<file path="config.mk">
export PLATFORM = asap7
export DESIGN_NAME = chop_demod_flat
export DESIGN_NICKNAME = d
export VERILOG_FILES = /design/src/rtl/chop_demod_if.sv /design/src/rtl/chop_demod.sv /design/src/flat_wrapper.sv
export SDC_FILE = /design/constraint.sdc
export NUM_CORES = 1
export LEC_CHECK = 0
export BUFFER_PORTS_ARGS = -buffer_cell BUFx4_ASAP7_75t_R
export CAP_MARGIN = 20
export CORE_ASPECT_RATIO = 1.75
export CORE_UTILIZATION = 31
export CORNER = WC
export DETAILED_ROUTE_END_ITERATION = 8
export PLACE_DENSITY = 0.59
export SLEW_MARGIN = 20
export SYNTH_ARGS = -nofsm -noshare
export SYNTH_HDL_FRONTEND = slang
export SYNTH_SLANG_ARGS = --single-unit
</file>
<file path="constraint.sdc">
# times in ps, capacitances in fF
create_clock -name clk -period 2140 [get_ports clk]
set_input_delay 214 -clock clk [delete_from_list [all_inputs] [get_ports clk]]
set_output_delay 214 -clock clk [all_outputs]
set_load 0.5 [all_outputs]
</file>
<file path="src/rtl/chop_demod_if.sv">
`default_nettype none
// +--------------------------------------------------------------------+
// | chop_demod_if : sample/config input bus and period-result outputs  |
// | Revision 1.0                                                        |
// +--------------------------------------------------------------------+
interface chop_demod_if #(
    parameter int DATA_W = 18,
    parameter int ACC_W  = 32,
    parameter int CNT_W  = 16
);
    logic              demod_en;
    logic              chop_default;
    logic [DATA_W-1:0] adc_data;
    logic              adc_valid;
    logic              chop_i;
    logic              hold_i;
    logic [ACC_W-1:0]  demod_data_o;
    logic [ACC_W-1:0]  offset_o;
    logic [CNT_W-1:0]  sample_cnt_o;
    logic              demod_valid_o;
    logic              overflow_o;

    modport master (
        output demod_en, chop_default, adc_data, adc_valid, chop_i, hold_i,
        input  demod_data_o, offset_o, sample_cnt_o, demod_valid_o, overflow_o
    );

    modport slave (
        input  demod_en, chop_default, adc_data, adc_valid, chop_i, hold_i,
        output demod_data_o, offset_o, sample_cnt_o, demod_valid_o, overflow_o
    );
endinterface
`default_nettype wire

</file>
<file path="src/rtl/chop_demod.sv">
`default_nettype none
// +--------------------------------------------------------------------+
// | chop_demod : per-period chopper demodulator with saturating sums   |
// | Revision 1.0                                                        |
// +--------------------------------------------------------------------+
module chop_demod #(
    parameter int DATA_W = 18,
    parameter int ACC_W  = 32,
    parameter int CNT_W  = 16
) (
    input  logic         clk,
    input  logic         reset,
    chop_demod_if.slave  bus
);
    localparam int SW = ACC_W + 2;
    localparam logic signed [SW-1:0] C_MAX = {3'b000, {(ACC_W-1){1'b1}}};
    localparam logic signed [SW-1:0] C_MIN = {3'b111, {(ACC_W-1){1'b0}}};

    typedef enum logic [1:0] {
        ST_IDLE  = 2'd0,
        ST_SYNC  = 2'd1,
        ST_ACCUM = 2'd2
    } state_t;

    state_t                    state_q;
    logic                      prev_vld_q, prev_phase_q;
    logic signed [ACC_W-1:0]   dacc_q, oacc_q, dacc_d, oacc_d;
    logic        [CNT_W-1:0]   cnt_q, cnt_d;
    logic                      ovf_q, ovf_d;
    logic signed [ACC_W-1:0]   demod_q, offset_q;
    logic        [CNT_W-1:0]   cnt_out_q;
    logic                      valid_q, ovf_out_q;

    logic                      boundary, take;
    logic signed [SW-1:0]      x_ext, term, sum_d, sum_o;
    logic signed [ACC_W-1:0]   base_d, base_o;
    logic        [CNT_W-1:0]   base_c;
    logic                      base_f;
    logic        [ACC_W:0]     sat_d, sat_o;

    // Returns {clamped, value}
    function automatic logic [ACC_W:0] sat(input logic signed [SW-1:0] v);
        if (v > C_MAX)      sat = {1'b1, C_MAX[ACC_W-1:0]};
        else if (v < C_MIN) sat = {1'b1, C_MIN[ACC_W-1:0]};
        else                sat = {1'b0, v[ACC_W-1:0]};
    endfunction

    always_comb begin
        boundary = bus.adc_valid && prev_vld_q && (prev_phase_q != bus.chop_default)
                   && (bus.chop_i == bus.chop_default);
        take     = bus.adc_valid && !bus.hold_i;
        x_ext    = {{(SW-DATA_W){bus.adc_data[DATA_W-1]}}, bus.adc_data};
        term     = (bus.chop_i == bus.chop_default) ? x_ext : -x_ext;
        // A boundary sample opens a fresh period, so it builds on zero.
        base_d   = boundary ? '0 : dacc_q;
        base_o   = boundary ? '0 : oacc_q;
        base_c   = boundary ? '0 : cnt_q;
        base_f   = boundary ? 1'b0 : ovf_q;
        sum_d    = {{2{base_d[ACC_W-1]}}, base_d} + term;
        sum_o    = {{2{base_o[ACC_W-1]}}, base_o} + x_ext;
        sat_d    = sat(sum_d);
        sat_o    = sat(sum_o);
        dacc_d   = base_d;
        oacc_d   = base_o;
        cnt_d    = base_c;
        ovf_d    = base_f;
        if (take) begin
            dacc_d = sat_d[ACC_W-1:0];
            oacc_d = sat_o[ACC_W-1:0];
            cnt_d  = (&base_c) ? base_c : base_c + CNT_W'(1);
            ovf_d  = base_f | sat_d[ACC_W] | sat_o[ACC_W] | (&base_c);
        end
    end

    always_ff @(posedge clk) begin
        if (reset) begin
            state_q      <= ST_IDLE;
            prev_vld_q   <= 1'b0;
            prev_phase_q <= 1'b0;
            dacc_q       <= '0;
            oacc_q       <= '0;
            cnt_q        <= '0;
            ovf_q        <= 1'b0;
            demod_q      <= '0;
            offset_q     <= '0;
            cnt_out_q    <= '0;
            ovf_out_q    <= 1'b0;
            valid_q      <= 1'b0;
        end else begin
            valid_q <= 1'b0;
            if (!bus.demod_en || state_q == ST_IDLE) begin
                state_q      <= bus.demod_en ? ST_SYNC : ST_IDLE;
                prev_vld_q   <= 1'b0;
                prev_phase_q <= 1'b0;
                dacc_q       <= '0;
                oacc_q       <= '0;
                cnt_q        <= '0;
                ovf_q        <= 1'b0;
            end else if (bus.adc_valid) begin
                prev_vld_q   <= 1'b1;
                prev_phase_q <= bus.chop_i;
                case (state_q)
                    ST_SYNC: begin
                        if (boundary) begin
                            state_q <= ST_ACCUM;
                            dacc_q  <= dacc_d;
                            oacc_q  <= oacc_d;
                            cnt_q   <= cnt_d;
                            ovf_q   <= ovf_d;
                        end
                    end
                    ST_ACCUM: begin
                        if (boundary) begin
                            demod_q   <= dacc_q;
                            offset_q  <= oacc_q;
                            cnt_out_q <= cnt_q;
                            ovf_out_q <= ovf_q;
                            valid_q   <= 1'b1;
                        end
                        dacc_q <= dacc_d;
                        oacc_q <= oacc_d;
                        cnt_q  <= cnt_d;
                        ovf_q  <= ovf_d;
                    end
                    default: state_q <= ST_IDLE;
                endcase
            end
        end
    end

    assign bus.demod_data_o  = demod_q;
    assign bus.offset_o      = offset_q;
    assign bus.sample_cnt_o  = cnt_out_q;
    assign bus.demod_valid_o = valid_q;
    assign bus.overflow_o    = ovf_out_q;
endmodule
`default_nettype wire

</file>
<file path="src/flat_wrapper.sv">
// flat-port wrapper written by rule: the top's interface ports become plain ports
module chop_demod_flat 
#(
    parameter int DATA_W = 18,
    parameter int ACC_W  = 32,
    parameter int CNT_W  = 16
)
  (clk, reset, bus_demod_en, bus_chop_default, bus_adc_data, bus_adc_valid, bus_chop_i, bus_hold_i, bus_demod_data_o, bus_offset_o, bus_sample_cnt_o, bus_demod_valid_o, bus_overflow_o);
  chop_demod_if #(.DATA_W(DATA_W), .ACC_W(ACC_W), .CNT_W(CNT_W)) bus_i ();
  input  logic clk;
  input  logic reset;
  input wire logic [$bits(bus_i.demod_en)-1:0] bus_demod_en;
  input wire logic [$bits(bus_i.chop_default)-1:0] bus_chop_default;
  input wire logic [$bits(bus_i.adc_data)-1:0] bus_adc_data;
  input wire logic [$bits(bus_i.adc_valid)-1:0] bus_adc_valid;
  input wire logic [$bits(bus_i.chop_i)-1:0] bus_chop_i;
  input wire logic [$bits(bus_i.hold_i)-1:0] bus_hold_i;
  output wire logic [$bits(bus_i.demod_data_o)-1:0] bus_demod_data_o;
  output wire logic [$bits(bus_i.offset_o)-1:0] bus_offset_o;
  output wire logic [$bits(bus_i.sample_cnt_o)-1:0] bus_sample_cnt_o;
  output wire logic [$bits(bus_i.demod_valid_o)-1:0] bus_demod_valid_o;
  output wire logic [$bits(bus_i.overflow_o)-1:0] bus_overflow_o;
  assign bus_i.demod_en = bus_demod_en;
  assign bus_i.chop_default = bus_chop_default;
  assign bus_i.adc_data = bus_adc_data;
  assign bus_i.adc_valid = bus_adc_valid;
  assign bus_i.chop_i = bus_chop_i;
  assign bus_i.hold_i = bus_hold_i;
  assign bus_demod_data_o = bus_i.demod_data_o;
  assign bus_offset_o = bus_i.offset_o;
  assign bus_sample_cnt_o = bus_i.sample_cnt_o;
  assign bus_demod_valid_o = bus_i.demod_valid_o;
  assign bus_overflow_o = bus_i.overflow_o;
  chop_demod #(.DATA_W(DATA_W), .ACC_W(ACC_W), .CNT_W(CNT_W)) u_core (.clk(clk), .reset(reset), .bus(bus_i));
endmodule
</file>
<file path="asap7_excerpts/config.mk">
# Excerpt of asap7/config.mk
# The design's config.mk overrides what is set with ?=.
export DONT_USE_CELLS          = *x1p*_ASAP7* *xp*_ASAP7*
export DONT_USE_CELLS          += SDF* ICG*
export MIN_ROUTING_LAYER       ?= M2
export MIN_CLK_ROUTING_LAYER   ?= M4
export MAX_ROUTING_LAYER       ?= M7
</file>
<file path="asap7_excerpts/tech.lef">
# Excerpt of asap7/lef/asap7_tech_1x_201209.lef
LAYER M2
  TYPE ROUTING ;
  DIRECTION HORIZONTAL ;
  WIDTH 0.018 ;
  PITCH 0.045 0.036 ;
END M2
LAYER M3
  TYPE ROUTING ;
  DIRECTION VERTICAL ;
  PITCH 0.036 ;
  WIDTH 0.018 ;
END M3
LAYER M4
  TYPE ROUTING ;
  DIRECTION HORIZONTAL ;
  PITCH 0.048 ;
  WIDTH 0.024 ;
END M4
LAYER M5
  TYPE ROUTING ;
  DIRECTION VERTICAL ;
  PITCH 0.048 ;
  WIDTH 0.024 ;
END M5
LAYER M6
  TYPE ROUTING ;
  DIRECTION HORIZONTAL ;
  PITCH 0.064 ;
  WIDTH 0.032 ;
END M6
LAYER M7
  TYPE ROUTING ;
  DIRECTION VERTICAL ;
  PITCH 0.064 ;
  WIDTH 0.032 ;
  TYPE ROUTING ;
  DIRECTION VERTICAL ;
END M7
# Excerpt of asap7/lef/asap7sc7p5t_28_R_1x_220121a.lef
SITE asap7sc7p5t
  CLASS CORE ;
  SIZE 0.054 BY 0.270 ;
END asap7sc7p5t
</file>
<file path="asap7_excerpts/setRC.tcl">
# Excerpt of asap7/setRC.tcl
# kohm/um and fF/um, for estimates until the routed wires are extracted.
set_layer_rc -layer M2 -resistance 4.62311E-02 -capacitance 1.84542E-01
set_layer_rc -layer M3 -resistance 3.63251E-02 -capacitance 1.53955E-01
set_layer_rc -layer M4 -resistance 2.03083E-02 -capacitance 1.89434E-01
set_layer_rc -layer M5 -resistance 1.93005E-02 -capacitance 1.71593E-01
set_layer_rc -layer M6 -resistance 1.18619E-02 -capacitance 1.76146E-01
set_layer_rc -layer M7 -resistance 1.25311E-02 -capacitance 1.47030E-01
set_wire_rc -signal -resistance 3.23151E-02 -capacitance 1.73323E-01
set_wire_rc -clock -resistance 5.13971E-02 -capacitance 1.44549E-01
</file>
<file path="asap7_excerpts/cells.lib">
/* An excerpt, not the whole library; the values are those that the flow read. It holds, for a
   selection of cell families, the type with the most instances after synthesis of run 1. Some cells
   of the worst setup path after synthesis of run 1 are included. Delay tables are given for some
   arcs of that path. Where several tables fit an arc's edges, the slowest sets its delay; tables
   that set no delay on this path are left out. Units and nominal conditions, the same in each file,
   are given once. Other cells, attributes and tables are omitted. */
/* asap7/lib/NLDM/asap7sc7p5t_AO_RVT_SS_nldm_211120.lib.gz */
library (asap7sc7p5t_AO_RVT_SS_nldm_211120) {
  delay_model : table_lookup;
  capacitive_load_unit (1,ff);
  leakage_power_unit : "1pW";
  time_unit : "1ps";
  voltage_unit : "1V";
  nom_temperature : 100;
  nom_voltage : 0.63;
  operating_conditions (PVT_0P63V_100C) {
    process : 1;
    temperature : 100;
    voltage : 0.63;
  }
  lu_table_template (delay_template_7x7_x1) {
    variable_1 : input_net_transition;
    variable_2 : total_output_net_capacitance;
  }
  cell (AO21x1_ASAP7_75t_R) {
    area : 0.08748;
    leakage_power () {
      value : 1595.57;
    }
    pin (Y) {
      direction : output;
      function : "(A1 * A2) + (B)";
      max_capacitance : 46.08;
    }
    pin (A1) {
      direction : input;
      capacitance : 0.514506;
      rise_capacitance : 0.514506;
      fall_capacitance : 0.50706;
    }
    pin (A2) {
      direction : input;
      capacitance : 0.528252;
      rise_capacitance : 0.528014;
      fall_capacitance : 0.528252;
    }
    pin (B) {
      direction : input;
      capacitance : 0.529141;
      rise_capacitance : 0.525341;
      fall_capacitance : 0.529141;
    }
  }
  cell (AO32x1_ASAP7_75t_R) {
    area : 0.11664;
    pin (Y) {
      direction : output;
      function : "(A1 * A2 * A3) + (B1 * B2)";
      max_capacitance : 46.08;
      timing () {
        related_pin : "A3";
        timing_sense : positive_unate;
        timing_type : combinational;
        when : "(A1 * A2 * B1 * !B2)";
        cell_rise (delay_template_7x7_x1) {
          index_1 ("5, 10, 20, 40, 80, 160, 320");
          index_2 ("0.72, 1.44, 2.88, 5.76, 11.52, 23.04, 46.08");
          values ( \
            "33.3711, 39.2808, 49.5612, 68.5619, 105.628, 179.342, 326.521", \
            "34.5884, 40.4984, 50.7772, 69.7804, 106.848, 180.564, 327.741", \
            "36.7287, 42.633, 52.9088, 71.9249, 108.995, 182.714, 329.89", \
            "40.5242, 46.4387, 56.7447, 75.7345, 112.88, 186.613, 333.735", \
            "46.6712, 52.7477, 63.2249, 82.3337, 119.478, 193.188, 340.372", \
            "55.6351, 61.9372, 72.7572, 91.9875, 129.297, 203.032, 350.275", \
            "67.7465, 74.6689, 85.8185, 105.599, 142.882, 216.939, 364.268" \
          );
        }
      }
    }
    pin (A1) {
      direction : input;
      capacitance : 0.466978;
      rise_capacitance : 0.464106;
      fall_capacitance : 0.466978;
    }
    pin (A2) {
      direction : input;
      capacitance : 0.382854;
      rise_capacitance : 0.382854;
      fall_capacitance : 0.380172;
    }
    pin (A3) {
      direction : input;
      capacitance : 0.431154;
      rise_capacitance : 0.431154;
      fall_capacitance : 0.427334;
    }
    pin (B1) {
      direction : input;
      capacitance : 0.415392;
      rise_capacitance : 0.415392;
      fall_capacitance : 0.415157;
    }
    pin (B2) {
      direction : input;
      capacitance : 0.373094;
      rise_capacitance : 0.373094;
      fall_capacitance : 0.368904;
    }
  }
}
/* asap7/lib/NLDM/asap7sc7p5t_INVBUF_RVT_SS_nldm_220122.lib.gz */
library (asap7sc7p5t_INVBUF_RVT_SS_nldm_211120) {
  cell (BUFx2_ASAP7_75t_R) {
    area : 0.0729;
    leakage_power () {
      value : 1885.9;
    }
    pin (Y) {
      direction : output;
      function : "A";
      max_capacitance : 92.16;
    }
    pin (A) {
      direction : input;
      capacitance : 0.5065;
      rise_capacitance : 0.5065;
      fall_capacitance : 0.506375;
    }
  }
  cell (INVx1_ASAP7_75t_R) {
    area : 0.04374;
    leakage_power () {
      value : 707.158;
    }
    pin (Y) {
      direction : output;
      function : "!A";
      max_capacitance : 46.08;
    }
    pin (A) {
      direction : input;
      capacitance : 0.578766;
      rise_capacitance : 0.578766;
      fall_capacitance : 0.578112;
    }
  }
}
/* asap7/lib/NLDM/asap7sc7p5t_SEQ_RVT_SS_nldm_220123.lib */
library (asap7sc7p5t_SEQ_RVT_SS_nldm_220123) {
  cell (DFFHQNx1_ASAP7_75t_R) {
    area : 0.2916;
    leakage_power () {
      value : 3148.24;
    }
    pin (QN) {
      direction : output;
      function : "IQN";
      max_capacitance : 46.08;
    }
    pin (CLK) {
      direction : input;
      capacitance : 0.446638;
      rise_capacitance : 0.446567;
      fall_capacitance : 0.446638;
    }
    pin (D) {
      direction : input;
      capacitance : 0.524726;
      rise_capacitance : 0.524726;
      fall_capacitance : 0.518657;
    }
    ff (IQN,IQNN) {
      clocked_on : "CLK";
      next_state : "!D";
    }
  }
}
/* asap7/lib/NLDM/asap7sc7p5t_SIMPLE_RVT_SS_nldm_211120.lib.gz */
library (asap7sc7p5t_SIMPLE_RVT_SS_nldm_211120) {
  lu_table_template (delay_template_7x7_x1) {
    variable_1 : input_net_transition;
    variable_2 : total_output_net_capacitance;
  }
  cell (OR3x1_ASAP7_75t_R) {
    area : 0.08748;
    pin (Y) {
      direction : output;
      function : "(A) + (B) + (C)";
      max_capacitance : 46.08;
      timing () {
        related_pin : "C";
        timing_sense : positive_unate;
        timing_type : combinational;
        cell_fall (delay_template_7x7_x1) {
          index_1 ("5, 10, 20, 40, 80, 160, 320");
          index_2 ("0.72, 1.44, 2.88, 5.76, 11.52, 23.04, 46.08");
          values ( \
            "43.1336, 48.6578, 57.6897, 73.1781, 101.795, 157.706, 269.092", \
            "44.2832, 49.8127, 58.8612, 74.3498, 102.966, 158.86, 270.26", \
            "46.2898, 51.8108, 60.8392, 76.32, 104.954, 160.882, 272.265", \
            "49.9615, 55.4759, 64.4735, 79.9924, 108.598, 164.506, 275.89", \
            "55.8616, 61.5917, 70.8082, 86.4769, 115.17, 171.063, 282.463", \
            "63.9555, 70.0792, 79.7669, 95.8531, 124.937, 181.136, 292.48", \
            "75.9836, 82.5547, 92.858, 109.67, 139.301, 195.703, 307.468" \
          );
        }
      }
    }
    pin (A) {
      direction : input;
      capacitance : 0.549179;
      rise_capacitance : 0.549179;
      fall_capacitance : 0.548439;
    }
    pin (B) {
      direction : input;
      capacitance : 0.510903;
      rise_capacitance : 0.504309;
      fall_capacitance : 0.510903;
    }
    pin (C) {
      direction : input;
      capacitance : 0.511424;
      rise_capacitance : 0.50249;
      fall_capacitance : 0.511424;
    }
  }
}
</file>
# Word level (Yosys, flattened, before mapping)
# Index checks and enable logic that the tools add are counted.
totals:
  output_inout_bits: 82
  register_bits: 167
  wordCells: 77
  input_bits: 25
op_classes:
  muxes: 28
  bitwise_logic: 6
  add_sub_neg: 4
  magnitude_cmp: 4
  eq_ne: 7
  reduce_logical: 16
ops:
  columns: ["op", "n"]
  rows:
  - ["two-way mux 32 bit", 6]
  - ["two-way mux 33 bit", 4]
  - ["case mux 32 bit (2 select lines)", 2]
  - ["greater-than comparator 34 x 32 -> 1 bit, second input constant", 2]
  - ["less-than comparator 34 x 32 -> 1 bit, second input constant", 2]
  - ["two-way mux 16 bit", 4]
  - ["adder 34 bit", 1]
  - ["two-way mux 34 bit", 1]
  - ["negation 18 -> 34 bit", 1]
  - ["adder 32 x 18 -> 33 bit", 1]
  - ["case mux 16 bit (2 select lines)", 1]
  - ["adder 16 x 1 -> 16 bit, second input constant", 1]
  - ["AND reduction 16 bit", 1]
  - ["two-way mux 2 bit", 3]
  - ["AND reduction 3 bit", 2]
  - ["two-way mux 1 bit", 5]
  - ["logical AND 1 bit", 4]
  - ["!= test 2 x 1 -> 1 bit, second input constant", 2]
  - ["case mux 2 bit (2 select lines)", 1]
  - ["AND reduction 4 bit", 1]
  - ["nonzero test 2 bit", 2]
  - ["OR reduction 4 bit", 1]
  - ["!= test 3 x 1 -> 1 bit, second input constant", 1]
  - ["inverter 1 bit", 3]
  - ["10 further kinds", 13]

# Longest topological paths before layout
# Gate-level depths: netlist of run 1.
depth:
  word_depth: 14
  ltp_mapped: 30
  depth_no_buf: 19

# Worst setup path before layout of run 1
# Ideal clock, no wire load.
synth_timing:
  path_type: "in2reg"
  startpoint: "in bus_chop_default"
  endpoint: "reg u_core.oacc_q[13]"
  setup_time_ps: 27.3
  arrival_ps: 1570.3
  setup_slack_ps: 542.4
  n_path_buf: 11
  required_time_ps: 2112.7
  cell_stages: 29
  path_cell_list: "OR3x1 AO211x2 BUFx3 BUFx2 BUFx4f BUFx2 BUFx2 BUFx4f BUFx2 BUFx2 AND3x1 FAx1 FAx1 OR2x2 OA211x2 OR4x1 AO32x1 AND4x1 OA211x2 OR3x1 AO32x1 BUFx2 FAx1 OAI21x1 BUFx2 AO21x1 AO21x1 AO32x1 BUFx3"
synth_between:
  elab_chain_cells: 11
  elab_cells_between_ends: 15
synth_lines:
  columns: ["item", "line", "text"]
  rows:
  - ["start: declaration", "flat_wrapper.sv:13", "input wire logic [$bits(bus_i.chop_default)-1:0] bus_chop_default;"]
  - ["!= test 1 bit", "chop_demod.sv:49", "boundary = bus.adc_valid && prev_vld_q && (prev_phase_q != bus.chop_default)"]
  - ["logical AND 1 bit", "chop_demod.sv:49", null]
  - ["logical AND 1 bit *", "chop_demod.sv:50", "&& (bus.chop_i == bus.chop_default);"]
  - ["two-way mux 32 bit", "chop_demod.sv:56", "base_o = boundary ? '0 : oacc_q;"]
  - ["adder 32 x 18 -> 33 bit", "chop_demod.sv:60", "sum_o = {{2{base_o[ACC_W-1]}}, base_o} + x_ext;"]
  - ["less-than comparator 34 x 32 -> 1 bit", "chop_demod.sv:44", "else if (v < C_MIN) sat = {1'b1, C_MIN[ACC_W-1:0]};"]
  - ["two-way mux 33 bit", "chop_demod.sv:44", null]
  - ["two-way mux 33 bit", "chop_demod.sv:43", "if (v > C_MAX) sat = {1'b1, C_MAX[ACC_W-1:0]};"]
  - ["two-way mux 32 bit", "chop_demod.sv:67", "if (take) begin"]
  - ["two-way mux 32 bit", "chop_demod.sv:104", "if (boundary) begin"]
  - ["case mux 32 bit (2 select lines)", "chop_demod.sv:102", "case (state_q)"]
  - ["end signal: assignment", "chop_demod.sv:81", "oacc_q <= '0;"]
  - ["end signal: assignment", "chop_demod.sv:107", "oacc_q <= oacc_d;"]
  - ["end signal: assignment", "chop_demod.sv:121", "oacc_q <= oacc_d;"]
  - ["end: declaration", "chop_demod.sv:27", "logic signed [ACC_W-1:0] dacc_q, oacc_q, dacc_d, oacc_d;"]
# Every way passes the cells marked *; elsewhere a longest branch is shown, timed or not. The select of a mux whose other input is x is not followed.
# A chain may end at the register's enable or synchronous reset.

# Worst setup path after layout of run 1
layout_timing:
  startpoint: "in bus_chop_default"
  endpoint: "reg u_core.oacc_q[17]"
# Same word-level chain as after synthesis.

# Use of the excerpt's cells after synthesis of run 1
synth_cell_usage:
  columns: ["lib_cell", "n", "total_area_um2"]
  rows:
  - ["BUFx2", 220, 16.038]
  - ["INVx1", 190, 8.311]
  - ["DFFHQNx1", 167, 48.697]
  - ["AO21x1", 159, 13.909]
  - ["AO32x1", 52, 6.065]
  - ["OR3x1", 52, 4.549]
  - ["types not in the excerpt (41)", 1039, 117.340]
  - ["total", 1879, 214.909]

# Worst setup path after synthesis of run 1, arc by arc
# Ideal clock, no wire load.
synth_path_start:
  path_type: "in2reg"
  port_arrival_ps: 214.0
synth_arcs:
  columns: ["lib_cell", "arc", "edges", "in_slew_ps", "load_cap_fF", "cell_delay_ps", "out_arrival_ps"]
  rows:
  - ["OR3x1", "C -> Y", "fall -> fall", 0.0, 3.05, 57.4, 271.4]
  - ["AO211x2", "A2 -> Y", "fall -> fall", 41.9, 3.08, 49.7, 321.1]
  - ["BUFx3", "A -> Y", "fall -> fall", 25.5, 5.75, 41.0, 362.1]
  - ["BUFx2", "A -> Y", "fall -> fall", 26.5, 4.99, 45.7, 407.8]
  - ["BUFx4f", "A -> Y", "fall -> fall", 31.9, 5.14, 39.2, 447.0]
  - ["BUFx2", "A -> Y", "fall -> fall", 20.4, 4.99, 43.5, 490.5]
  - ["BUFx2", "A -> Y", "fall -> fall", 31.9, 5.80, 49.8, 540.3]
  - ["BUFx4f", "A -> Y", "fall -> fall", 35.8, 5.90, 41.7, 582.0]
  - ["BUFx2", "A -> Y", "fall -> fall", 22.3, 5.13, 44.6, 626.6]
  - ["BUFx2", "A -> Y", "fall -> fall", 32.5, 5.40, 48.9, 675.5]
  - ["AND3x1", "C -> Y", "fall -> fall", 33.9, 1.40, 35.9, 711.4]
  - ["FAx1", "CI -> CON", "fall -> rise", 19.3, 3.41, 66.8, 778.2]
  - ["[... 6 more ...]", null, null, null, null, null, null]
  - ["OA211x2", "A1 -> Y", "fall -> fall", 10.6, 0.55, 46.3, 1143.9]
  - ["OR3x1", "A -> Y", "fall -> fall", 19.9, 1.78, 50.8, 1194.7]
  - ["AO32x1", "B2 -> Y", "fall -> fall", 29.3, 0.51, 48.6, 1243.3]
  - ["BUFx2", "A -> Y", "fall -> fall", 16.6, 1.40, 31.6, 1274.9]
  - ["FAx1", "CI -> CON", "fall -> rise", 14.8, 1.92, 46.3, 1321.2]
  - ["FAx1", "CON -> SN", "rise -> fall", 86.5, 1.41, 41.3, 1362.5]
  - ["OAI21x1", "A2 -> Y", "fall -> rise", 58.2, 2.05, 35.8, 1398.4]
  - ["BUFx2", "A -> Y", "rise -> rise", 50.2, 5.24, 52.6, 1450.9]
  - ["AO21x1", "B -> Y", "rise -> rise", 43.2, 0.94, 32.9, 1483.8]
  - ["AO21x1", "A2 -> Y", "rise -> rise", 20.5, 0.43, 27.3, 1511.1]
  - ["AO32x1", "A3 -> Y", "rise -> rise", 14.2, 0.59, 34.4, 1545.5]
  - ["BUFx3", "A -> Y", "rise -> rise", 20.0, 0.52, 24.8, 1570.3]
synth_capture:
  arrival_ps: 1570.3
  required_time_ps: 2112.7
  setup_slack_ps: 542.4

==> results of run 1 <==
## stage by stage
| step | instances | worst slack (ps) | power (mW) | utilization, % | hold slack [ps] |
|---|---|---|---|---|---|
| CTS | 2050 | 830 | 0.205 | 32.9 | 88.8 |
| global placement | 2018 | 720 | 0.108 | 31.5 | 88.6 |
| floorplan | 1879 | 542 | 0.105 | - | 83.3 |
| detailed placement | 2018 | 712 | 0.108 | 31.5 | 88.5 |
| finish | 2050 | 819 | 0.203 | 32.9 | 88.6 |
| global route | 2050 | 798 | 0.208 | 32.9 | 92.7 |
## synthesized netlist by cell type, drive strengths merged (2+ instances only)
master  number  share of area [%]
AO32        52                2.8
OA211      129                7.0
NOR2        63                2.6
AO211        4               0.43
AOI21       23                1.2
BUF        241                8.5
OAI21       33                1.8
OR5         12               0.65
XOR2        18                1.3
OA31         8               0.81
DFFHQN     167                 23
OA221        2               0.22
AND2       140                5.7
FA           5               0.47
AOI211       5               0.41
AO221       12               0.81
OR3         52                2.1
OA22         5               0.34
NAND2      126                5.2
OA21        82                3.9
AO22         8               0.49
OAI22        8               0.54
AND3        57                2.3
XNOR2      116                8.7
INV        191                3.9
AOI22        8               0.54
MAJ         12               0.73
NAND3        5               0.37
AO21       159                6.5
AND4        56                2.7
OR2         28                1.1
AO31         7               0.76
AND5         4               0.22
OR4         34                1.6
NOR3         4               0.30
## power by group through the flow
stage          combinational [mW]  clock (mW)  sequential [mW]
6_report                   0.0327      0.0973           0.0734
5_1_grt                    0.0338       0.101           0.0734
3_5_place_dp               0.0325           0           0.0758
3_3_place_gp               0.0322           0           0.0758
2_1_floorplan              0.0289           0           0.0758
4_1_cts                    0.0325      0.0986           0.0734
## routing by layer
| metal | routed length (µm) | track usage [%] | up-vias | share of wire, % |
|---|---|---|---|---|
| M1 | - | - | 6232 | - |
| M2 | 1990 | 16.2 | 9057 | 35 |
| M3 | 3150 | 19.5 | 765 | 56 |
| M4 | 349 | 1.64 | 126 | 6.2 |
| M5 | 177 | 2.27 | 2 | 3.1 |
| M6 | 0 | 0 | 2 | 0 |
| M7 | 0 | 0 | - | 0 |
## logic make-up after synthesis
| logic type | count (synthesis) | synth area share, % |
|---|---|---|
| AND/OR/NAND/NOR | 581 | 24.9 |
| buffers and inverters | 432 | 12.4 |
| adder cells (fa/ha/maj) | 17 | 1.21 |
| XOR/XNOR | 134 | 10.0 |
| flip-flops | 167 | 22.7 |
| AO/OA/AOI/OAI | 548 | 28.8 |
## sequential cells by signal, summed over array words and instances (netlist names)
name and cells:
u_core.prev_vld_q 1, u_core.cnt_q 16, u_core.bus.overflow_o 1, u_core.bus.offset_o 32, u_core.prev_phase_q 1, u_core.dacc_q 32, u_core.state_q 2, u_core.oacc_q 32
u_core.bus.sample_cnt_o 16, u_core.ovf_q 1, u_core.bus.demod_data_o 32, u_core.bus.demod_valid_o 1
## final cells by class
cell class	instances	area (µm²)
clock buffer	22	7.13
timing repair buffer	124	12.3
sequential	167	48.7
clock inverter	10	2.42
fill	3262	461
tap	256	7.46
multi-input combinational	1280	140
inverter	191	8.40
## worst max-delay path, stage by stage
cell and delay (ps):
BUFx4_ASAP7_75t_R 40, OR3x1_ASAP7_75t_R 64, AO211x2_ASAP7_75t_R 59, AND2x2_ASAP7_75t_R 45, FAx1_ASAP7_75t_R 73, FAx1_ASAP7_75t_R 85, OR2x2_ASAP7_75t_R 54, OA211x2_ASAP7_75t_R 55
OR4x1_ASAP7_75t_R 56, AO32x1_ASAP7_75t_R 54, AND4x1_ASAP7_75t_R 34, OA211x2_ASAP7_75t_R 50, OR3x1_ASAP7_75t_R 60, AO32x1_ASAP7_75t_R 61, FAx1_ASAP7_75t_R 100, OAI21x1_ASAP7_75t_R 28
BUFx2_ASAP7_75t_R 108, AO21x1_ASAP7_75t_R 53, OA211x2_ASAP7_75t_R 39, AO21x1_ASAP7_75t_R 24, AND2x2_ASAP7_75t_R 29
## layout by cell type, fill, tap and decap left out, types with 62 or more instances in the layout
master / n
INVx1_ASAP7_75t_R: 189
AO21x1_ASAP7_75t_R: 159
AND2x2_ASAP7_75t_R: 140
OA211x2_ASAP7_75t_R: 129
NOR2x1_ASAP7_75t_R: 62
BUFx4_ASAP7_75t_R: 106
NAND2x1_ASAP7_75t_R: 124
OA21x2_ASAP7_75t_R: 82
XNOR2x2_ASAP7_75t_R: 111
DFFHQNx1_ASAP7_75t_R: 167
## worst max path at each step
stage                     start                end  slack (ps)  cells after the start
6_report       bus_chop_default  u_core.oacc_q[17]         819                     21
5_1_grt        bus_chop_default   u_core.oacc_q[8]         798                     21
4_1_cts        bus_chop_default  u_core.oacc_q[17]         830                     21
3_5_place_dp   bus_chop_default  u_core.oacc_q[17]         712                     21
3_3_place_gp   bus_chop_default  u_core.oacc_q[17]         720                     21
2_1_floorplan  bus_chop_default  u_core.oacc_q[13]         542                     29
==> metrics.log, run 1 <==
INFO  metric post_route_cells_drive_above_1_share = 39.6%
INFO  metric post_dp_cell_area = 216 µm²
INFO  metric drc = 0
INFO  metric die_w = ~22 µm
INFO  metric start_kind = primary input
INFO  metric synthArstFlopShare = 0%
INFO  metric reg2reg_from = u_core.prev_phase_q
INFO  metric internal_power = about 150 µW
INFO  metric layout_net_count = 1811
INFO  metric reg2regPathDepth = 20
INFO  metric net_count_after_synthesis = roughly 1.9k
INFO  metric clock_sink_count = around 170
INFO  metric insertion_delay = approximately 120 ps
INFO  metric run_status = completed
INFO  metric cts_tree = done
INFO  metric setup-violations-final = 0
INFO  metric port_buffers = 106
INFO  metric post_drt_via_cell_ratio = between 7 and 8
INFO  metric min_period = 1321 ps
INFO  metric setup_total_negative_slack = 0 ps
INFO  metric detailroute.via_count = around 16k
INFO  metric syn_area = between 200 and 250 µm²
INFO  metric start_util = roughly 31%
INFO  metric routed_wire_length_per_instance = 2.77 µm
INFO  metric fmaxAchievable = approximately 760 MHz
INFO  metric detailedPlacementHpwl = between 4000 and 5000 µm
INFO  metric gr-total-overflow = 0
INFO  metric ant_nets = 0
INFO  metric skew = about 12 ps
INFO  metric drt-initial-drc-count = between 300 and 400
INFO  metric finalMaxSlewViolations = 0
INFO  metric vdd_ir_drop_max = just over 0.5 mV
INFO  metric cts_root_buffer = BUFx8_ASAP7_75t_R
INFO  metric required = around 2200 ps
INFO  metric number_of_buffers_inserted_by_hold_repair_at_cts = 0
INFO  metric synth_seq_area_share = between 20% and 30%
INFO  metric crit_path_max_fanout = 31
INFO  metric slew_headroom = about a quarter
INFO  metric yosysWarnings = 1
INFO  metric critical_path.endpoint_type = register
INFO  metric cts-htree-levels = 4
INFO  metric synth.avg_cell_area = 0.114 µm²
INFO  metric rsz0062_at_grt = no
INFO  metric clkSlewWorstSetupHoldPaths = around 22 ps
INFO  metric holdCritPathClass = register to register
INFO  metric power.share.switching = a little over a quarter
INFO  metric yosys_most_used_dff = DFFHQNx1_ASAP7_75t_R
INFO  metric tightest_slew = 244 ps
INFO  metric die_h = roughly 37 µm
INFO  metric floorplan.io_pins = 107
INFO  metric grt_first_pass_wirelength = around 8400 µm
INFO  metric power-per-cell-area = between 900 and 1000 nW/µm²
INFO  metric syn-instance-count = about 1.9k
INFO  metric finalHoldViolCount = 0
INFO  metric netlist-cell-type-count = 47
INFO  metric flop_pwr_share = a little over a third
INFO  metric ff2ff_setup_slack = between 800 and 900 ps
INFO  metric design.die.area = between 800 and 900 µm²
INFO  metric total_switching_power = between 50 and 60 µW
INFO  metric worstReg2RegEnd = u_core.oacc_q[17]
INFO  metric cts_made_buffers = 17
INFO  metric fp-row-count = approximately 130
INFO  metric finalWeightedCongestion = around 0.6
INFO  metric path_class = primary input to register
INFO  metric post_cts.resized_instances = 0
INFO  metric core-area = about 690 µm²
INFO  metric synth-seq-cells = roughly 170
INFO  metric worstHoldPathCells = 1
INFO  metric syn_to_final_growth = 5.16%
INFO  metric cts_max_path_buffers = 2
INFO  metric critPathArrivalTime = ~1400 ps
INFO  metric num_antenna_cells = 0
INFO  metric hold-path-endpoint = u_core.cnt_q[14]
INFO  metric power.clock.fraction = roughly 48%
INFO  metric layout.cell_area.non_filler = 226 µm²
INFO  metric period_share = 61.7%
INFO  metric first_global_vias = 14.9k
INFO  metric hp-start = u_core.cnt_q[14]
INFO  metric cts_setup_buffers = 0
INFO  metric cap_viol_max_count = 0
INFO  metric grt_util_all_layers = under 10%
INFO  metric pin_count_of_the_biggest_net_entering_global_routing = 78
INFO  metric comb_power_share = 16.1%
INFO  metric power.static_leakage = ~3200 nW
INFO  metric first_pass_iters = 4
INFO  metric drt_wl_total = ~5700 µm
No activity file was read; power rests on OpenSTA's default activity.
==> run 2, diff against run 1 <==
Clock period 2140 ps to 1350 ps, I/O delays scaled along.
==> run 2 against run 1 <==
Sequential share of layout area down 0.11 points. Largest power group unchanged. Critical path type is now register to register. Clock-buffer cell count down 3. First-iteration DRC count up 29%. Combinational power up 55%. Routed wire length up 0.99%. Critical path depth down 1. Sequential power up 58%.
==> metrics.log, run 2 (synthesized netlist as in run 1, its figures left out) <==
INFO  metric run_status = completed
INFO  metric detailedPlacementHpwl = between 4000 and 5000 µm
INFO  metric layout.cells.most_common = INVx1_ASAP7_75t_R
INFO  metric core-area = 687 µm²
INFO  metric finalMaxSlewViolations = 0
INFO  metric post_route_cells_drive_above_1_share = between 30% and 40%
INFO  metric number_of_buffers_inserted_by_hold_repair_at_cts = 0
INFO  metric ff2ff_setup_slack = 129 ps
INFO  metric drt_wl_total = around 5700 µm
INFO  metric report.power.total = between 300 and 400 µW
INFO  metric layout_net_count = ~1.8k
INFO  metric power.static_leakage = approximately 3300 nW
INFO  metric die_w = between 20 and 25 µm
INFO  metric cts_root_buffer = BUFx8_ASAP7_75t_R
INFO  metric cts_made_buffers = 17
INFO  metric gr-total-overflow = 0
INFO  metric reg2reg_from = u_core.prev_phase_q
INFO  metric final_core_utilization = about a third
INFO  metric post_cts.resized_instances = 0
INFO  metric drc = 0
INFO  metric sequence_of_cells_on_the_critical_path = OR3x1, AO211x2, AND3x4, FAx1, FAx1, OR2x2, OA211x2, OR4x1, AO32x1, AND4x1, OA211x2, OR3x1, AO32x1, FAx1, OAI21x1, BUFx3, AO21x1, OA21x2, AO21x1, AND2x2
INFO  metric routed_wire_length_per_instance = about 2.8 µm
INFO  metric ant_nets = 0
INFO  metric cts-htree-levels = 4
INFO  metric fp-row-count = 128
INFO  metric num_antenna_cells = 0
INFO  metric pin_count_of_the_biggest_net_entering_global_routing = 94
INFO  metric first_pass_iters = 4
INFO  metric floorplan.io_pins = around 110
INFO  metric design.die.area = roughly 810 µm²
INFO  metric clock_sink_count = 167
INFO  metric rsz0062_at_grt = no
INFO  metric critical_path.endpoint_type = register
INFO  metric finalHoldViolCount = 0
INFO  metric start_kind = register
INFO  metric start_util = 31.3%
INFO  metric crit_family = compound AO/OA/AOI/OAI gates
INFO  metric power-per-cell-area = about 1400 nW/µm²
INFO  metric multiInputGateArea = about 140 µm²
INFO  metric skew = 12.0 ps
INFO  metric post_drt_via_cell_ratio = 7.92
INFO  metric finalWeightedCongestion = 0.591
INFO  metric cts_setup_buffers = 0
INFO  metric insertion_delay = ~120 ps
INFO  metric path_class = register to register
INFO  metric first_global_vias = around 15k
INFO  metric port_buffers = approximately 110
INFO  metric timing.critical_path.slowest_cell_delay = 99 ps
INFO  metric seq_area = about 49 µm²
INFO  metric detailroute.via_count = around 16k
INFO  metric drt-initial-drc-count = ~460
INFO  metric crit_path_max_fanout = 31
INFO  metric startpoint = u_core.prev_phase_q
INFO  metric cap_viol_max_count = 0
INFO  metric grt_first_pass_wirelength = between 8000 and 9000 µm
INFO  metric syn_to_final_growth = 5.71%
INFO  metric clkSlewWorstSetupHoldPaths = 23 ps
INFO  metric period_share = 90.4%
INFO  metric fin_ws = roughly 130 ps
INFO  metric cts_tree = done
INFO  metric mostFrequentLayoutCells = 189 x INVx1_ASAP7_75t_R, 167 x DFFHQNx1_ASAP7_75t_R, 159 x AO21x1_ASAP7_75t_R, 140 x AND2x2_ASAP7_75t_R, 129 x OA211x2_ASAP7_75t_R
INFO  metric fmaxAchievable = a little over 800 MHz
INFO  metric hp-start = bus_adc_valid
INFO  metric holdCritPathClass = primary input to register
INFO  metric holdWs = a little over 80 ps
INFO  metric fillers = around 3.2k
INFO  metric crit_path_frequent_cell = FAx1_ASAP7_75t_R
INFO  metric min_period = ~1200 ps
INFO  metric slew_headroom = between 20 and 30%
INFO  metric critPathSlowestCell = FAx1_ASAP7_75t_R
INFO  metric vdd_ir_drop_max = about 0.83 mV
INFO  metric preCtsSetupSlack = 52.0 ps
INFO  metric crit_buf_inv = 1
INFO  metric die_h = around 37 µm
INFO  metric cts_max_path_buffers = 2
INFO  metric grt_util_all_layers = under 10%
INFO  metric required = 1443 ps
INFO  metric tightest_slew = around 240 ps
INFO  metric critPathArrivalTime = 1314 ps
INFO  metric setup-violations-final = 0
run 2: final timing paths:
path	to	depth (start not counted)
hold / removal	u_core.prev_vld_q	2
hold reg to reg	u_core.cnt_q[14]	1
setup / recovery	u_core.oacc_q[5]	20
setup reg to reg	u_core.oacc_q[5]	20
run 2: area by class of cell:
cell class	count	area share, %
Clock buffer	19	2.72
Clock inverter	13	1.39
Timing Repair Buffer	132	5.98
Inverter	191	3.70
Tap cell	256	3.29
Multi-Input combinational cell	1280	61.5
Sequential cell	167	21.4
run 2: power by group:
part | switching, mW | internal [mW]
logic | 0.0260 | 0.0222
clock network | 0.0614 | 0.0843
registers | 0.0000947 | 0.116
run 2: worst register-to-register path: cells and delay by family (launching register included):
kind                       cells  stage delay [ps]
AOI/OAI and AO/OA              9              428
adders and majority gates      3              243
buffers and inverters          1               81
DFF                            1               96
and+or+nand+nor                7              349
run 2: per-layer routing:
layer	wire length [µm]	global-route usage [%]	part of all wire (%)	vias up
M5	219	2.74	3.8	0
M7	0	0	0	-
M4	415	1.84	7.2	121
M1	-	-	-	6245
M3	3150	19.4	55	830
M6	0	0	0	0
M2	1940	16.4	34	9099
run 2: per-stage QoR:
step	area [µm²]	setup TNS, ps	std cells
6_report	227	0	2058
5_1_grt	227	0	2058
4_1_cts	227	0	2056
3_5_place_dp	217	0	2024
3_3_place_gp	217	0	2022
2_1_floorplan	216	-768	1879
==> run 3, diff against run 2 <==
Settings changed: PLACE_DENSITY 0.59 to 0.6.
Clock period 1350 ps to 1010 ps, I/O delays scaled along.
==> run 3 against run 2 <==
The run now ends with setup timing unresolved. Total power increased by 36%. Sequential power increased by 34%. Register-to-register slack lost 200 ps. Fmax grew 13%. Critical path type unchanged. Largest power group unchanged. Highest routed layer unchanged.
==> metrics.log, run 3 (synthesized netlist as in run 1, its figures left out) <==
INFO  metric syn_to_final_growth = 13.3%
INFO  metric cap_viol_max_count = 0
INFO  metric required = 1103 ps
INFO  metric pin_count_of_the_biggest_net_entering_global_routing = between 90 and 100
INFO  metric holdCritPathClass = primary input to register
INFO  metric flop_pwr_share = roughly 37%
INFO  metric post_route_cells_drive_above_1_share = between 40% and 50%
INFO  metric tightest_slew = roughly 230 ps
INFO  metric power.clock.fraction = between 40 and 50%
INFO  metric grt_first_pass_wirelength = slightly below 9000 µm
INFO  metric drt-initial-drc-count = roughly 380
INFO  metric post_drt_via_cell_ratio = approximately 7.5
INFO  metric core-area = a little under 700 µm²
INFO  metric drt_wl_total = 5990 µm
INFO  metric fin_ws = -74.3 ps
INFO  metric path_class = register to register
INFO  metric layout.cells.most_common = BUFx2_ASAP7_75t_R
INFO  metric critPathArrivalTime = roughly 1200 ps
INFO  metric min_period = about 1100 ps
INFO  metric violations = setup timing
INFO  metric finalHoldViolCount = 0
INFO  metric finalMaxSlewViolations = 0
INFO  metric number_of_buffers_inserted_by_hold_repair_at_cts = 0
INFO  metric crit_path_max_fanout = 7
INFO  metric slew_headroom = between 20% and 30%
INFO  metric comb_power_share = 18.5%
INFO  metric start_kind = register
INFO  metric start_util = a little under a third
INFO  metric gr-total-overflow = 0
INFO  metric ant_nets = 0
INFO  metric layout_net_count = between 2k and 2.5k
INFO  metric skew = 12.2 ps
INFO  metric mostFrequentLayoutCells = 189 x BUFx2_ASAP7_75t_R, 188 x INVx1_ASAP7_75t_R, 167 x DFFHQNx1_ASAP7_75t_R, 158 x AO21x1_ASAP7_75t_R, 140 x AND2x2_ASAP7_75t_R
INFO  metric first_pass_iters = 4
INFO  metric run_status = complete, but fails checks
INFO  metric routed_wire_length_per_instance = roughly 2.6 µm
INFO  metric detailedPlacementHpwl = 4560 µm
INFO  metric clkSlewWorstSetupHoldPaths = around 23 ps
INFO  metric fp-row-count = ~130
INFO  metric clock_sink_count = 167
INFO  metric fillers = approximately 3.3k
INFO  metric cts_root_buffer = BUFx8_ASAP7_75t_R
INFO  metric period_share = 107%
INFO  metric die_w = about 22 µm
INFO  metric num_antenna_cells = 0
INFO  metric port_buffers = between 100 and 150
INFO  metric total_switching_power = 122 µW
INFO  metric design.die.area = between 800 and 900 µm²
INFO  metric preCtsSetupSlack = -149 ps
INFO  metric finalWeightedCongestion = between 0.5 and 0.6
INFO  metric vdd_ir_drop_max = around 1.2 mV
INFO  metric floorplan.io_pins = roughly 110
INFO  metric detailroute.via_count = ~17k
INFO  metric setup-violations-final = 32
INFO  metric cts-htree-levels = 4
INFO  metric grt_util_all_layers = about 8.7%
INFO  metric cts_tree = done
INFO  metric power.static_leakage = approximately 3600 nW
INFO  metric internal_power = roughly 300 µW
INFO  metric cts_made_buffers = 17
INFO  metric power.share.switching = 28.8%
INFO  metric insertion_delay = 121 ps
INFO  metric power-per-cell-area = between 1500 and 2000 nW/µm²
INFO  metric cts_max_path_buffers = 2
INFO  metric drc = 0
INFO  metric first_global_vias = ~16k
INFO  metric fmaxAchievable = 922 MHz
INFO  metric critical_path.endpoint_type = register
INFO  metric rsz0062_at_grt = yes
INFO  metric die_h = about 37 µm
INFO  metric final_core_utilization = a little over a third
==> run 3: cell types whose count changed in the layout (fill, tap and decap cells not counted), sizes merged <==
cell / before / now
BUF: 151 / 359
INV: 196 / 197
==> run 3: metal layers <==
metal,GRT usage (%),wire length [µm]
M3,21.0,3400
M2,16.6,1990
M4,1.70,430
M5,2.34,171
M7,0,0
M6,0,0
==> run 3: critical path, stage by stage (launching register included) <==
cell	delay, ps
DFFHQNx1_ASAP7_75t_R	81
OR3x1_ASAP7_75t_R	60
AO211x2_ASAP7_75t_R	47
AND3x4_ASAP7_75t_R	43
FAx1_ASAP7_75t_R	50
FAx1_ASAP7_75t_R	55
OR2x2_ASAP7_75t_R	45
OA211x2_ASAP7_75t_R	57
OR4x1_ASAP7_75t_R	58
AO32x1_ASAP7_75t_R	51
AND4x1_ASAP7_75t_R	29
OA211x2_ASAP7_75t_R	48
OR3x1_ASAP7_75t_R	57
AO32x1_ASAP7_75t_R	58
FAx1_ASAP7_75t_R	93
OAI21x1_ASAP7_75t_R	54
BUFx3_ASAP7_75t_R	52
AO21x1_ASAP7_75t_R	28
OA211x2_ASAP7_75t_R	38
AO21x1_ASAP7_75t_R	25
AND2x2_ASAP7_75t_R	28
==> run 3: stage by stage <==
step	total power, mW	cell area [µm²]	TNS [ps]	hold WS [ps]	instances
floorplan	0.219	217	-10702	83.3	1879
global placement	0.236	231	-5857	87.2	2211
detailed placement	0.237	231	-6237	88.8	2211
CTS	0.426	241	-1955	45.6	2252
global route	0.435	244	-2420	46.3	2267
finish	0.425	244	-1814	52.7	2267
==> run 3: final timing paths <==
check,from,end,slack [ps],depth (start not counted)
setup / recovery,u_core.prev_phase_q,u_core.oacc_q[17],-74,20
hold reg to reg,u_core.cnt_q[14],u_core.cnt_q[14],89,1
setup reg to reg,u_core.prev_phase_q,u_core.oacc_q[17],-74,20
hold / removal,bus_demod_en,u_core.state_q[0],53,2
==> run 3: power groups by stage <==
| stage | registers [mW] | logic, mW | clock network (mW) |
|---|---|---|---|
| 3_5_place_dp | 0.160 | 0.0767 | 0 |
| 5_1_grt | 0.155 | 0.0811 | 0.199 |
| 4_1_cts | 0.155 | 0.0772 | 0.194 |
| 2_1_floorplan | 0.160 | 0.0585 | 0 |
| 6_report | 0.155 | 0.0786 | 0.192 |
| 3_3_place_gp | 0.160 | 0.0761 | 0 |
==> run 3: cell type report <==
class                           instances  area (µm²)  area share, %
Multi-Input combinational cell       1280         140           57.4
Sequential cell                       167        48.7           20.0
Timing Repair Buffer                  341        29.9           12.3
Inverter                              191        8.41           3.45
Tap cell                              256        7.46           3.07
Clock buffer                           18        5.74           2.36
Clock inverter                         14        3.44           1.41
==> run 3: timing repair <==
| action | 4_1_cts | 5_1_grt |
|---|---|---|
| setup buffers | 9 | 10 |
| pin swaps | 12 | 21 |
| gates cloned | 0 | 1 |
| gates resized for setup | 3 | 17 |
| hold endpoints to repair | 0 | 0 |
| endpoints found under the setup margin | 56 | 63 |
